$ cat src/rtl/lab1_imul_int_mul_nbit_if.sv
// Request/response stream bundle for the iterative multiplier.
// The master drives operands and accepts results; the slave is the multiplier.
interface lab1_imul_int_mul_nbit_if #(
  parameter int p_nbits = 32
);
  logic                   istream_val;
  logic                   istream_rdy;
  logic [2*p_nbits-1:0]   istream_msg;
  logic                   ostream_val;
  logic                   ostream_rdy;
  logic [p_nbits-1:0]     ostream_msg;

  modport master (
    output istream_val, istream_msg, ostream_rdy,
    input  istream_rdy, ostream_val, ostream_msg
  );

  modport slave (
    input  istream_val, istream_msg, ostream_rdy,
    output istream_rdy, ostream_val, ostream_msg
  );
endinterface

$ cat src/rtl/lab1_imul_int_mul_nbit.sv
// Iterative shift-and-add multiplier, one operand bit per cycle, result mod 2^p_nbits.
// Define LAB1_IMUL_INT_MUL_NBIT_EARLY_EXIT_EN to leave CALC once the remaining b bits are zero.
module lab1_imul_int_mul_nbit #(
  parameter int p_nbits = 32
) (
  input  logic                     clk,
  input  logic                     reset,
  lab1_imul_int_mul_nbit_if.slave  io
);
  localparam int CW = (p_nbits > 1) ? $clog2(p_nbits) : 1;

  typedef enum logic [1:0] {IDLE, CALC, DONE} state_t;

  state_t             state_q, state_d;
  logic [p_nbits-1:0] a_q, a_d;
  logic [p_nbits-1:0] b_q, b_d;
  logic [p_nbits-1:0] result_q, result_d;
  logic [CW-1:0]      cnt_q, cnt_d;
  logic               last_step;

  always_ff @(posedge clk) begin
    if (reset) begin
      state_q  <= IDLE;
      a_q      <= '0;
      b_q      <= '0;
      result_q <= '0;
      cnt_q    <= '0;
    end else begin
      state_q  <= state_d;
      a_q      <= a_d;
      b_q      <= b_d;
      result_q <= result_d;
      cnt_q    <= cnt_d;
    end
  end

`ifdef LAB1_IMUL_INT_MUL_NBIT_EARLY_EXIT_EN
  assign last_step = (cnt_q == CW'(p_nbits - 1)) || ((b_q >> 1) == '0);
`else
  assign last_step = (cnt_q == CW'(p_nbits - 1));
`endif

  always_comb begin
    state_d = state_q;
    unique case (state_q)
      IDLE:    if (io.istream_val) state_d = CALC;
      CALC:    if (last_step)      state_d = DONE;
      DONE:    if (io.ostream_rdy) state_d = IDLE;
      default: state_d = IDLE;
    endcase
  end

  always_comb begin
    a_d      = a_q;
    b_d      = b_q;
    result_d = result_q;
    cnt_d    = cnt_q;
    unique case (state_q)
      IDLE: if (io.istream_val) begin
        a_d      = io.istream_msg[2*p_nbits-1:p_nbits];
        b_d      = io.istream_msg[p_nbits-1:0];
        result_d = '0;
        cnt_d    = '0;
      end
      CALC: begin
        if (b_q[0]) result_d = result_q + a_q;
        a_d = a_q << 1;
        b_d = b_q >> 1;
        // hold the counter on the final step so it never wraps
        if (!last_step) cnt_d = cnt_q + CW'(1);
      end
      default: ;
    endcase
  end

  always_comb begin
    io.istream_rdy = (state_q == IDLE);
    io.ostream_val = (state_q == DONE);
    io.ostream_msg = result_q;
  end
endmodule

$ cat src/flat_wrapper.sv
// flat-port wrapper written by rule: the top's interface ports become plain ports
module lab1_imul_int_mul_nbit_flat 
#(
  parameter int p_nbits = 32
)
  (clk, reset, io_istream_val, io_istream_msg, io_ostream_rdy, io_istream_rdy, io_ostream_val, io_ostream_msg);
  lab1_imul_int_mul_nbit_if #(.p_nbits(p_nbits)) io_i ();
  input  logic clk;
  input  logic reset;
  input wire logic [$bits(io_i.istream_val)-1:0] io_istream_val;
  input wire logic [$bits(io_i.istream_msg)-1:0] io_istream_msg;
  input wire logic [$bits(io_i.ostream_rdy)-1:0] io_ostream_rdy;
  output wire logic [$bits(io_i.istream_rdy)-1:0] io_istream_rdy;
  output wire logic [$bits(io_i.ostream_val)-1:0] io_ostream_val;
  output wire logic [$bits(io_i.ostream_msg)-1:0] io_ostream_msg;
  assign io_i.istream_val = io_istream_val;
  assign io_i.istream_msg = io_istream_msg;
  assign io_i.ostream_rdy = io_ostream_rdy;
  assign io_istream_rdy = io_i.istream_rdy;
  assign io_ostream_val = io_i.ostream_val;
  assign io_ostream_msg = io_i.ostream_msg;
  lab1_imul_int_mul_nbit #(.p_nbits(p_nbits)) u_core (.clk(clk), .reset(reset), .io(io_i));
endmodule
$ cat config.mk
export PLATFORM = ihp-sg13g2
export DESIGN_NAME = lab1_imul_int_mul_nbit_flat
export DESIGN_NICKNAME = d
export VERILOG_FILES = /design/src/rtl/lab1_imul_int_mul_nbit_if.sv /design/src/rtl/lab1_imul_int_mul_nbit.sv /design/src/flat_wrapper.sv
export SDC_FILE = /design/constraint.sdc
export NUM_CORES = 1
export LEC_CHECK = 0
export ABC_CLOCK_PERIOD_IN_PS = 2400
export BUFFER_PORTS_ARGS = -buffer_cell sg13g2_buf_2
export CAP_MARGIN = 20
export CORE_ASPECT_RATIO = 0.5
export CORE_MARGIN = 18
export CORE_UTILIZATION = 25
export DETAILED_ROUTE_END_ITERATION = 8
export PLACE_DENSITY = 0.41
export SLEW_MARGIN = 5
export SYNTH_ARGS = -nofsm -noshare
export SYNTH_HDL_FRONTEND = slang
export SYNTH_SLANG_ARGS = --single-unit
$ cat constraint.sdc
create_clock -name clk -period 2.4 [get_ports clk]
set_input_delay 0.36 -clock clk [delete_from_list [all_inputs] [get_ports clk]]
set_output_delay 0.36 -clock clk [all_outputs]
set_load 0.005 [all_outputs]
Word-level counts from Yosys, hierarchy flattened
Index checks and enable logic that the tools add are counted.

$add $sub $neg: 2. Equality and inequality tests: 8. Multiplexer cells: 14. Reduce and logical (&&, ||, !) cells: 6.

Operator list (count): $pmux 32 s2 (3); $mux 32 (4); $add 32x32->32 (1); $mux 5 (2); $pmux 5 s2 (1); $reduce_and 3->1 (3); $mux 2 (3); $ne 2x2->1 const B (3); $pmux 2 s3 (1); $add 5x1->5 const B (1); $eq 5x5->1 const B (1); $ne 2x1->1 const B (2); $eq 2x1->1 const B (1); $eq 2x2->1 const B (1); $logic_not 2->1 (1); $reduce_and 2->1 (1); $reduce_bool 2->1 (1).

Register bits after elaboration: 103. Input port bits: 68. Output and inout bits: 34. Logic and storage cells: 35.

Depth between registers and ports, before layout
Gate-level depths: netlist (run 1).

Word-level depth: 3. Gate-level depth with buffers: 17. Depth with buffers taken out: 15.

Least setup slack after synthesis (run 1)
OpenSTA, ideal clock, no wires.

Path kind: register to register. Start: register u_core.result_q[12], in the netlist u_core.io.ostream_msg[12]. End: register u_core.result_q[31], in the netlist u_core.io.ostream_msg[31]. Setup time: 0.126 ns. Data arrival time: 2.129 ns. Path slack: 0.145 ns. Cell stages (with the launch flop): 17. Path buffers: 1. Clock period less this slack: 2.255 ns. Cells stage by stage: dfrbpq_1 > buf_2 > xor2_1 > and3_1 > nand2_1 > nor4_1 > a22oi_1 > a21o_1 > a221oi_1 > nor3_1 > o21ai_1 > o21ai_1 > a21o_1 > o21ai_1 > xnor2_1 > mux2_1 > a21oi_1.

Word-level cells in the longest chain between the ends: 3.

Ends and longest elaborated chain: start: declaration (line lab1_imul_int_mul_nbit.sv:17) `logic [p_nbits-1:0] result_q, result_d;`; start signal: assignment (line lab1_imul_int_mul_nbit.sv:32) `result_q <= result_d;`; $add 32x32->32 (line lab1_imul_int_mul_nbit.sv:66) `if (b_q[0]) result_d = result_q + a_q;`; $mux 32 (line lab1_imul_int_mul_nbit.sv:66); $pmux 32 s2 (line lab1_imul_int_mul_nbit.sv:58) `unique case (state_q)`.

Every way passes these cells. The select of a mux whose other input is x is not followed. A chain may end at the register's enable or synchronous reset.

Final worst setup path (run 1)
Start: register u_core.result_q[16], in the netlist u_core.io.ostream_msg[16]. End: register u_core.result_q[31], in the netlist u_core.io.ostream_msg[31].

Same word-level chain as after synthesis.

==> flow_summary.json, run 1 <==
{
  "netlist_top_cells_area": "dfrbpq_1 43%, a21oi_1 12%, nand2_1 10%",
  "p_int_uw": 3630,
  "fin_nets": 1225,
  "cts_made_buffers": 17,
  "grt_first_pass_wirelength_um": 42780,
  "rrSetupSlack_ns": 0.07,
  "initial_core_util_pct": 25.37,
  "placed_cell_area_mm2": 0.01379,
  "path_buf_inv": 1,
  "drt_iter0_markers": 257,
  "holdWs_ns": 0.3004,
  "clk_path_buf_depth": 2,
  "path_delay_family": "compound AO/OA/AOI/OAI gates",
  "worstReg2RegEnd": "u_core.io.ostream_msg[31]",
  "first_global_vias": 6547,
  "clock_skew_ns": 0.005133,
  "path_clk_slew_ns": 0.03,
  "rows": 40,
  "endpoint_kind": "flop",
  "violations": "max-fanout violations",
  "fin_crit_sh_pct": 97.01,
  "crit-reg2reg-launch": "u_core.io.ostream_msg[16]",
  "holdBufCountCts": 0,
  "cts_sinks": 103,
  "dr_wl_metal4_um": 280,
  "gp_congestion": 0.4798,
  "antennaDiodeCount": 0,
  "track_usage_pct": 5.634,
  "drc": 0,
  "path_max_fanout": 4,
  "yosysTopAreaCellShare_pct": 43.03,
  "worstMarginPinSlew_ns": 0.5802,
  "yosysSeqAreaShare_pct": 43.03,
  "status": "finished with violations",
  "grt_overflow": 0,
  "holdCritStartpoint": "u_core.b_q[20]",
  "hold_viol": 0,
  "drive_gt1_share_pct": 13.92,
  "ant_nets": 0,
  "r2r_cells": 16,
  "coreArea_mm2": 0.04623,
  "die_x_um": 342.3,
  "die_area_mm2": 0.06475,
  "yosys_warnings": 1,
  "die_h_um": 189.2,
  "clock_latency_ns": 0.22,
  "swShare_pct": 19.15,
  "metal3_length_um": 11940,
  "fmax_mhz": 429.5,
  "setup_violations": 0,
  "critical-path-max-stage-delay_ns": 0.21,
  "antenna_found_initial": 0,
  "crit_start": "u_core.io.ostream_msg[16]",
  "crit_required_ns": 2.50,
  "clock-root-buffer": "buf_16",
  "endpoint": "u_core.io.ostream_msg[31]",
  "via_per_inst": 5.352,
  "p_total_uw": 4492,
  "worstSetupPathType": "reg -> reg",
  "taps": 0,
  "final_area_mm2": 0.01484,
  "htreeDepth": 4,
  "final_util_pct": 32.11,
  "p_leak_uw": 2.000,
  "post_drt_wl_per_cell_um": 23.51,
  "pwr-share-clk_pct": 35.5,
  "cpMostUsedCell": "o21ai_1",
  "port_buffers": 101,
  "rsz0062_at_grt": "true",
  "ys_types": 31,
  "seqPwrFrac_pct": 55.0,
  "synth_cells": 869,
  "cts_tree": "built",
  "startpoint_type": "flop",
  "synth_ff_type": "dfrbpq_1",
  "cpMaxStageDelayCell": "dfrbpq_1",
  "slew_headroom_pct": 76.86,
  "via_count": 6230,
  "drt-metal2-wl_um": 15140,
  "yosysTopAreaCell": "dfrbpq_1",
  "boundaryPins": 102,
  "grt_max_degree": 17,
  "combPwrFrac_pct": 9.5,
  "syn_area_mm2": 0.01173,
  "wl_um": 27360,
  "synthToLayoutAreaGrowth_pct": 26.56,
  "hpwlAfterDp_um": 21420,
  "p_per_area_mw_per_mm2": 302.6,
  "synth.avg_cell_area_um2": 13.50,
  "final.min_clock_period_ns": 2.328,
  "drv_fanout": 1,
  "vdd_drop_max_v": 0.006667,
  "worst-endpoint-arrival_ns": 2.42,
  "slew_viol_final": 0,
  "crit_cells": 16,
  "firstDrtPassIters": 4,
  "switchingPower_uw": 860.1,
  "ys_seq_elements": 103,
  "worstPathCellList": "nand2_1 -> a21oi_1 -> o21ai_1 -> nor4_2 -> a22oi_1 -> a21o_1 -> a221oi_1 -> buf_2 -> nor3_2 -> o21ai_1 -> o21ai_1 -> a21o_1 -> o21ai_1 -> xnor2_1 -> mux2_1 -> a21oi_1",
  "min_path_type": "reg -> reg",
  "cap_violations": 0
}
## state kept, by name, summed over array words and instances, names as in the netlist
register,count
u_core.b_q,32
u_core.cnt_q,5
u_core.io.ostream_msg,32
u_core.state_q,2
u_core.a_q,32
## worst reg2reg max path: stages (launching register included)
cell and delay, ns:
dfrbpq_1 0.21, nand2_1 0.08, a21oi_1 0.11, o21ai_1 0.14, nor4_2 0.19, a22oi_1 0.13, a21o_1 0.16, a221oi_1 0.15
buf_2 0.13, nor3_2 0.04, o21ai_1 0.16, o21ai_1 0.11, a21o_1 0.13, o21ai_1 0.11, xnor2_1 0.12, mux2_1 0.17
a21oi_1 0.06
## Yosys cell counts (3+ instances only)
| library cell | instances |
|---|---|
| a22oi_1 | 18 |
| o21ai_1 | 43 |
| a221oi_1 | 10 |
| buf_2 | 5 |
| a21oi_2 | 3 |
| and3_1 | 4 |
| nor2_1 | 135 |
| nand3_1 | 7 |
| nor3_1 | 25 |
| buf_1 | 60 |
| nand2_1 | 164 |
| and2_1 | 10 |
| xor2_1 | 12 |
| a21oi_1 | 157 |
| dfrbpq_1 | 103 |
| xnor2_1 | 19 |
| or2_1 | 10 |
| a21o_1 | 25 |
| nor2b_1 | 8 |
| nor4_1 | 6 |
| nand2b_1 | 7 |
| nand3b_1 | 6 |
| inv_1 | 21 |
## how the worst min path moves through the flow
stage | endpoint | slack (ns) | depth (start not counted)
detailed placement | u_core.b_q[10] | 0.30 | 2
floorplan | u_core.b_q[10] | 0.28 | 2
global route | u_core.b_q[31] | 0.30 | 3
CTS | u_core.b_q[31] | 0.29 | 3
finish | u_core.b_q[20] | 0.30 | 2
global placement | u_core.b_q[12] | 0.29 | 2
## layer usage
| metal | global-route usage (%) | vias up | share of wire [%] |
|---|---|---|---|
| Metal4 | 0 | 0 | 1.0 |
| Metal1 | - | 3481 | - |
| Metal2 | 13.55 | 2707 | 55 |
| Metal3 | 9.403 | 42 | 44 |
| Metal5 | 0 | - | 0 |
## power by group through the flow
| stage | logic (uW) | registers (uW) | clock network [uW] |
|---|---|---|---|
| final | 425 | 2470 | 1590 |
| after global routing | 494 | 2480 | 1710 |
| after CTS | 428 | 2470 | 1650 |
| after detailed placement | 425 | 2490 | 0 |
| after global placement | 424 | 2490 | 0 |
| after floorplan | 277 | 2470 | 0 |
## final cells by class
cell class | instances | area (um2)
Clock buffer | 17 | 771.1
Clock inverter | 9 | 48.99
Fill cell | 3220 | 31390
Inverter | 21 | 114.3
Multi-Input combinational cell | 676 | 6093
Sequential cell | 103 | 5060
Tie cell | 103 | 747.5
Timing Repair Buffer | 235 | 2009
## kinds of logic after synthesis
kind of cell,Yosys count,share of synthesized area [%]
AOI/OAI and AO/OA,256,21.45
xor gates and xnor gates,31,3.837
and+or+nand+nor,388,25.95
muxes,1,0.1547
other,1,0.06188
DFF,103,43.03
buffers and inverters,89,5.523
## layout by cell type, fill, tap and decap left out
cell | Yosys | layout
nand2_1 | 164 | 164
a21oi_1 | 157 | 155
nor2_1 | 135 | 130
buf_2 | 5 | 114
buf_1 | 60 | 114
tiehi | 1 | 103
dfrbpq_1 | 103 | 95
o21ai_1 | 43 | 43
inv_1 | 21 | 30
a21o_1 | 25 | 25
nor3_1 | 25 | 23
xnor2_1 | 19 | 19
a22oi_1 | 18 | 18
buf_16 | 0 | 17
xor2_1 | 12 | 12
and2_1 | 10 | 10
a221oi_1 | 10 | 10
or2_1 | 10 | 10
nor2b_1 | 8 | 8
dfrbpq_2 | 0 | 8
nor2_2 | 2 | 7
nand2b_1 | 7 | 7
nand3_1 | 7 | 7
nand3b_1 | 6 | 6
a21oi_2 | 3 | 5
buf_8 | 1 | 5
and3_1 | 4 | 4
nor4_1 | 6 | 4
nor3_2 | 0 | 2
nor4_2 | 0 | 2
or3_1 | 2 | 2
buf_4 | 2 | 2
and4_1 | 1 | 1
nand4_1 | 1 | 1
mux2_1 | 1 | 1
## stage by stage
step	setup TNS (ns)	std cells	setup slack [ns]
global placement	-0.06650	1120	-0.06650
CTS	0	1148	0.002941
detailed placement	-0.08262	1120	-0.08262
floorplan	0	971	0.1452
finish	0	1164	0.07164
global route	-0.5687	1164	-0.1356
## what timing repair did
item	CTS	global route
endpoints found under the setup margin	2	10
hold endpoints to repair	0	0
gates resized for setup	2	21
setup buffers	2	17
pin swaps	1	34
Note: power is estimated with default switching activity, not from simulation.
==> run 2: changes to the inputs <==
Settings changed: CTS_BUF_LIST set to sg13g2_buf_8.
==> flow_summary.json, run 2 (synthesis gave the netlist of run 1 again) <==
{
  "via_count": 6267,
  "status": "finished with violations",
  "firstDrtPassIters": 4,
  "wl_um": 27350,
  "worstReg2RegEnd": "u_core.io.ostream_msg[31]",
  "initial_core_util_pct": 25.37,
  "drc": 0,
  "die_x_um": 342.3,
  "final.min_clock_period_ns": 2.316,
  "min_path_type": "reg -> reg",
  "via_per_inst": 5.361,
  "worstHoldPathCells": 2,
  "slew_headroom_pct": 77.38,
  "grt_overflow": 0,
  "slew_viol_final": 0,
  "clk_path_buf_depth": 2,
  "layout_common_cells": "163 x nand2_1, 154 x a21oi_1, 132 x nor2_1",
  "critical-path-max-stage-delay_ns": 0.20,
  "p_int_uw": 3122,
  "startpoint_type": "flop",
  "hpwlAfterDp_um": 21420,
  "boundaryPins": 102,
  "antenna_found_initial": 0,
  "first_global_vias": 6550,
  "drv_fanout": 1,
  "gp_congestion": 0.4798,
  "combPwrFrac_pct": 11.0,
  "worstSetupPathType": "reg -> reg",
  "r2r_cells": 16,
  "rrSetupSlack_ns": 0.08,
  "swShare_pct": 19.78,
  "p_per_area_mw_per_mm2": 268.3,
  "fin_crit_sh_pct": 96.50,
  "finalSetupTns_ns": 0,
  "fmax_mhz": 431.8,
  "rows": 40,
  "post_drt_wl_per_cell_um": 23.40,
  "worstMarginPinSlew_ns": 0.5672,
  "p_total_uw": 3894,
  "path_max_fanout": 3,
  "antennaDiodeCount": 0,
  "clock_skew_ns": 0.004017,
  "path_clk_slew_ns": 0.04,
  "grt_max_degree": 17,
  "worstPathCellList": "xnor2_1 -> nand3b_1 -> and4_1 -> nand3b_1 -> a22oi_1 -> a21o_1 -> a221oi_1 -> buf_2 -> nor3_2 -> o21ai_1 -> o21ai_1 -> a21o_1 -> o21ai_1 -> xnor2_1 -> mux2_1 -> a21oi_1",
  "synthToLayoutAreaGrowth_pct": 23.75,
  "rsz0062_at_grt": "true",
  "die_h_um": 189.2,
  "violations": "max-fanout violations",
  "drive_gt1_share_pct": 13.94,
  "vdd_drop_max_v": 0.004503,
  "cts_tree": "built",
  "seqPwrFrac_pct": 63.3,
  "coreArea_mm2": 0.04623,
  "switchingPower_uw": 770.5,
  "die_area_mm2": 0.06475,
  "hold_path_end": "u_core.b_q[20]",
  "clock_latency_ns": 0.24,
  "fin_nets": 1230,
  "grt_first_pass_wirelength_um": 42750,
  "placed_cell_area_mm2": 0.01379,
  "holdCritStartpoint": "u_core.b_q[20]",
  "track_usage_pct": 5.604,
  "cap_violations": 0,
  "cpMaxStageDelayCell": "dfrbpq_2",
  "cts_made_buffers": 17,
  "drt_iter0_markers": 250,
  "cts_sinks": 103,
  "port_buffers": 101,
  "pwr-share-clk_pct": 25.7,
  "htreeDepth": 4,
  "setup_violations": 0,
  "clock-root-buffer": "buf_8",
  "hold_viol": 0,
  "crit_required_ns": 2.51,
  "cpMostUsedCell": "o21ai_1",
  "taps": 0,
  "holdBufCountCts": 0,
  "ant_nets": 0,
  "p_leak_uw": 2.008,
  "worst-endpoint-arrival_ns": 2.43,
  "crit-reg2reg-launch": "u_core.a_q[14]",
  "final_area_mm2": 0.01451,
  "final_common_cell": "nand2_1",
  "endpoint_kind": "flop"
}
==> run 2: area by class of cell <==
class	count	area [um2]
clock buffers	17	401.0
clock inverters	9	48.99
inverters	21	114.3
multi-input cells	676	6095
fillers	3250	31720
tie cells	103	747.5
repair buffers	240	2041
flip-flops and latches	103	5066
==> run 2: stage by stage <==
stage | utilization, % | hold slack (ns) | instances | setup slack (ns)
4_1_cts | 30.89 | 0.2743 | 1150 | 0.002174
3_3_place_gp | 29.82 | 0.2924 | 1120 | -0.06650
6_report | 31.39 | 0.3023 | 1169 | 0.08392
2_1_floorplan | - | 0.2845 | 971 | 0.1452
5_1_grt | 31.39 | 0.2747 | 1169 | -0.1449
3_5_place_dp | 29.82 | 0.2963 | 1120 | -0.08262
==> run 2: timing repair <==
item | in CTS | in global routing
pin swaps | 2 | 27
resized for setup | 1 | 23
endpoints found under the setup margin | 2 | 10
setup buffers | 4 | 20
==> run 2: layer usage <==
layer	routed length, um	up-vias	global-route usage, %
Metal1	-	3490	-
Metal2	15210	2732	13.32
Metal3	12000	45	9.476
Metal4	137	0	0
Metal5	0	-	0
==> run 2: worst max-delay path by stage <==
| stage | start | end | slack, ns | depth (start not counted) |
|---|---|---|---|---|
| floorplan | u_core.io.ostream_msg[12] | u_core.io.ostream_msg[31] | 0.15 | 16 |
| global placement | u_core.io.ostream_msg[12] | u_core.io.ostream_msg[31] | -0.07 | 16 |
| detailed placement | u_core.io.ostream_msg[12] | u_core.io.ostream_msg[31] | -0.08 | 16 |
| CTS | u_core.a_q[14] | u_core.io.ostream_msg[22] | 0.002 | 16 |
| global route | u_core.a_q[14] | u_core.io.ostream_msg[31] | -0.14 | 16 |
| finish | u_core.a_q[14] | u_core.io.ostream_msg[31] | 0.08 | 16 |
==> run 2: power groups by stage <==
stage	Sequential (uW)	Clock, uW	Combinational, uW
CTS	2460	1060	427
detailed placement	2490	0	425
floorplan	2470	0	277
finish	2470	999	428
global placement	2490	0	424
global route	2470	1120	496
==> run 2: worst max-delay path, delay by kind of cell, from the launching register on <==
| kind | cells | cell delay, ns |
|---|---|---|
| flip-flops | 1 | 0.20 |
| buffers and inverters | 1 | 0.12 |
| multiplexers | 1 | 0.17 |
| AO/OA/AOI/OAI | 8 | 0.93 |
| AND/OR/NAND/NOR | 4 | 0.54 |
| XOR/XNOR | 2 | 0.25 |
==> run 3: changes to the inputs <==
Settings changed: SETUP_SLACK_MARGIN set to 0.3.
==> flow_summary.json, run 3 (synthesis gave the netlist of run 1 again) <==
{
  "worst-endpoint-arrival_ns": 2.51,
  "fin_crit_sh_pct": 99.90,
  "worstMarginPinSlew_ns": 0.6602,
  "layout_common_cells": "157 x buf_1, 156 x nand2_1, 146 x a21oi_1",
  "status": "finished with violations",
  "track_usage_pct": 5.612,
  "placed_cell_area_mm2": 0.01374,
  "startpoint_type": "flop",
  "drt_iter0_markers": 274,
  "via_per_inst": 5.284,
  "rsz0062_at_grt": "true",
  "taps": 0,
  "p_per_area_mw_per_mm2": 262.0,
  "initial_core_util_pct": 25.37,
  "path_clk_slew_ns": 0.04,
  "seqCellArea_mm2": 0.005082,
  "ant_nets": 0,
  "num-fill-cells": 3226,
  "crit_required_ns": 2.52,
  "grt_overflow": 0,
  "clk_path_buf_depth": 2,
  "cts_sinks": 103,
  "port_buffers": 101,
  "gp_congestion": 0.4797,
  "path_max_fanout": 4,
  "drive_gt1_share_pct": 16.67,
  "grt_first_pass_wirelength_um": 42990,
  "final_common_cell": "buf_1",
  "die_h_um": 189.2,
  "via_count": 6373,
  "holdWs_ns": 0.3016,
  "fmax_mhz": 417.1,
  "cts_tree": "built",
  "endpoint_kind": "flop",
  "rows": 40,
  "violations": "max-fanout violations",
  "drc": 0,
  "p_total_uw": 3893,
  "synthToLayoutAreaGrowth_pct": 26.70,
  "coreArea_mm2": 0.04623,
  "vdd_drop_max_v": 0.008115,
  "hpwlAfterDp_um": 21040,
  "worstSetupPathType": "reg -> reg",
  "final_area_mm2": 0.01486,
  "firstDrtPassIters": 5,
  "final.min_clock_period_ns": 2.398,
  "hold_viol": 0,
  "min_path_type": "reg -> reg",
  "p_leak_uw": 1.989,
  "drv_fanout": 1,
  "slew_headroom_pct": 73.67,
  "die_x_um": 342.3,
  "fin_nets": 1267,
  "slew_viol_final": 0,
  "post_drt_wl_per_cell_um": 22.71,
  "clock-root-buffer": "buf_8",
  "clock_skew_ns": 0.004041,
  "boundaryPins": 102,
  "die_area_mm2": 0.06475,
  "cap_violations": 0,
  "htreeDepth": 4,
  "wl_um": 27390,
  "grt_max_degree": 17,
  "antenna_found_initial": 0,
  "multi_input_area_mm2": 0.006209,
  "cts_made_buffers": 17,
  "clock_latency_ns": 0.24,
  "setup_violations": 0,
  "first_global_vias": 6592,
  "antennaDiodeCount": 0
}
## run 3: area by class of cell
| type | instances | share of cell area, % |
|---|---|---|
| Clock buffer | 17 | 2.698 |
| Clock inverter | 9 | 0.3297 |
| Inverter | 21 | 0.7692 |
| Multi-Input combinational cell | 676 | 41.78 |
| Sequential cell | 103 | 34.20 |
| Tie cell | 103 | 5.031 |
| Timing Repair Buffer | 277 | 15.19 |
## run 3: critical path: stages, from the launching register on
cell,delay (ns)
dfrbpq_2,0.20
buf_1,0.12
a21oi_1,0.11
nor4_2,0.15
nand3b_1,0.14
a221oi_1,0.11
a21o_1,0.16
a221oi_1,0.23
nor3_1,0.10
o21ai_1,0.17
buf_1,0.12
o21ai_1,0.07
a21o_1,0.14
o21ai_1,0.12
xnor2_1,0.12
mux2_1,0.17
a21oi_1,0.06
## run 3: per-stage QoR
stage	std cells	TNS [ns]	utilization, %	setup slack [ns]
2_1_floorplan	971	0	-	0.2100
3_3_place_gp	1116	0	29.71	0.05105
3_5_place_dp	1117	0	29.73	0.01390
4_1_cts	1190	0	31.68	0.08602
5_1_grt	1206	-0.8439	32.14	-0.1876
6_report	1206	0	32.14	0.002401
## run 3: path summary, 6_finish.rpt
kind,endpoint,start,slack [ns],depth (start not counted)
max,u_core.io.ostream_msg[31],u_core.io.ostream_msg[12],0.002,16
min,u_core.b_q[4],u_core.b_q[4],0.30,2
max reg2reg,u_core.io.ostream_msg[31],u_core.io.ostream_msg[12],0.002,16
min reg2reg,u_core.b_q[4],u_core.b_q[4],0.30,2
## run 3: power by group
| group | internal, uW | switching (uW) |
|---|---|---|
| logic | 169 | 262 |
| clock network | 529 | 463 |
| registers | 2430 | 42.3 |
## run 3: what timing repair did
action | CTS | global route
gates resized for setup | 35 | 26
setup buffers | 47 | 16
hold buffers | 0 | 0
endpoints found under the setup margin | 10 | 16
pin swaps | 42 | 43
## run 3: per-layer routing
layer	global-route usage (%)	wire, um	up-vias
Metal5	0	0	-
Metal4	0.03298	407	0
Metal3	9.388	11880	70
Metal2	13.43	15100	2739
Metal1	-	-	3564
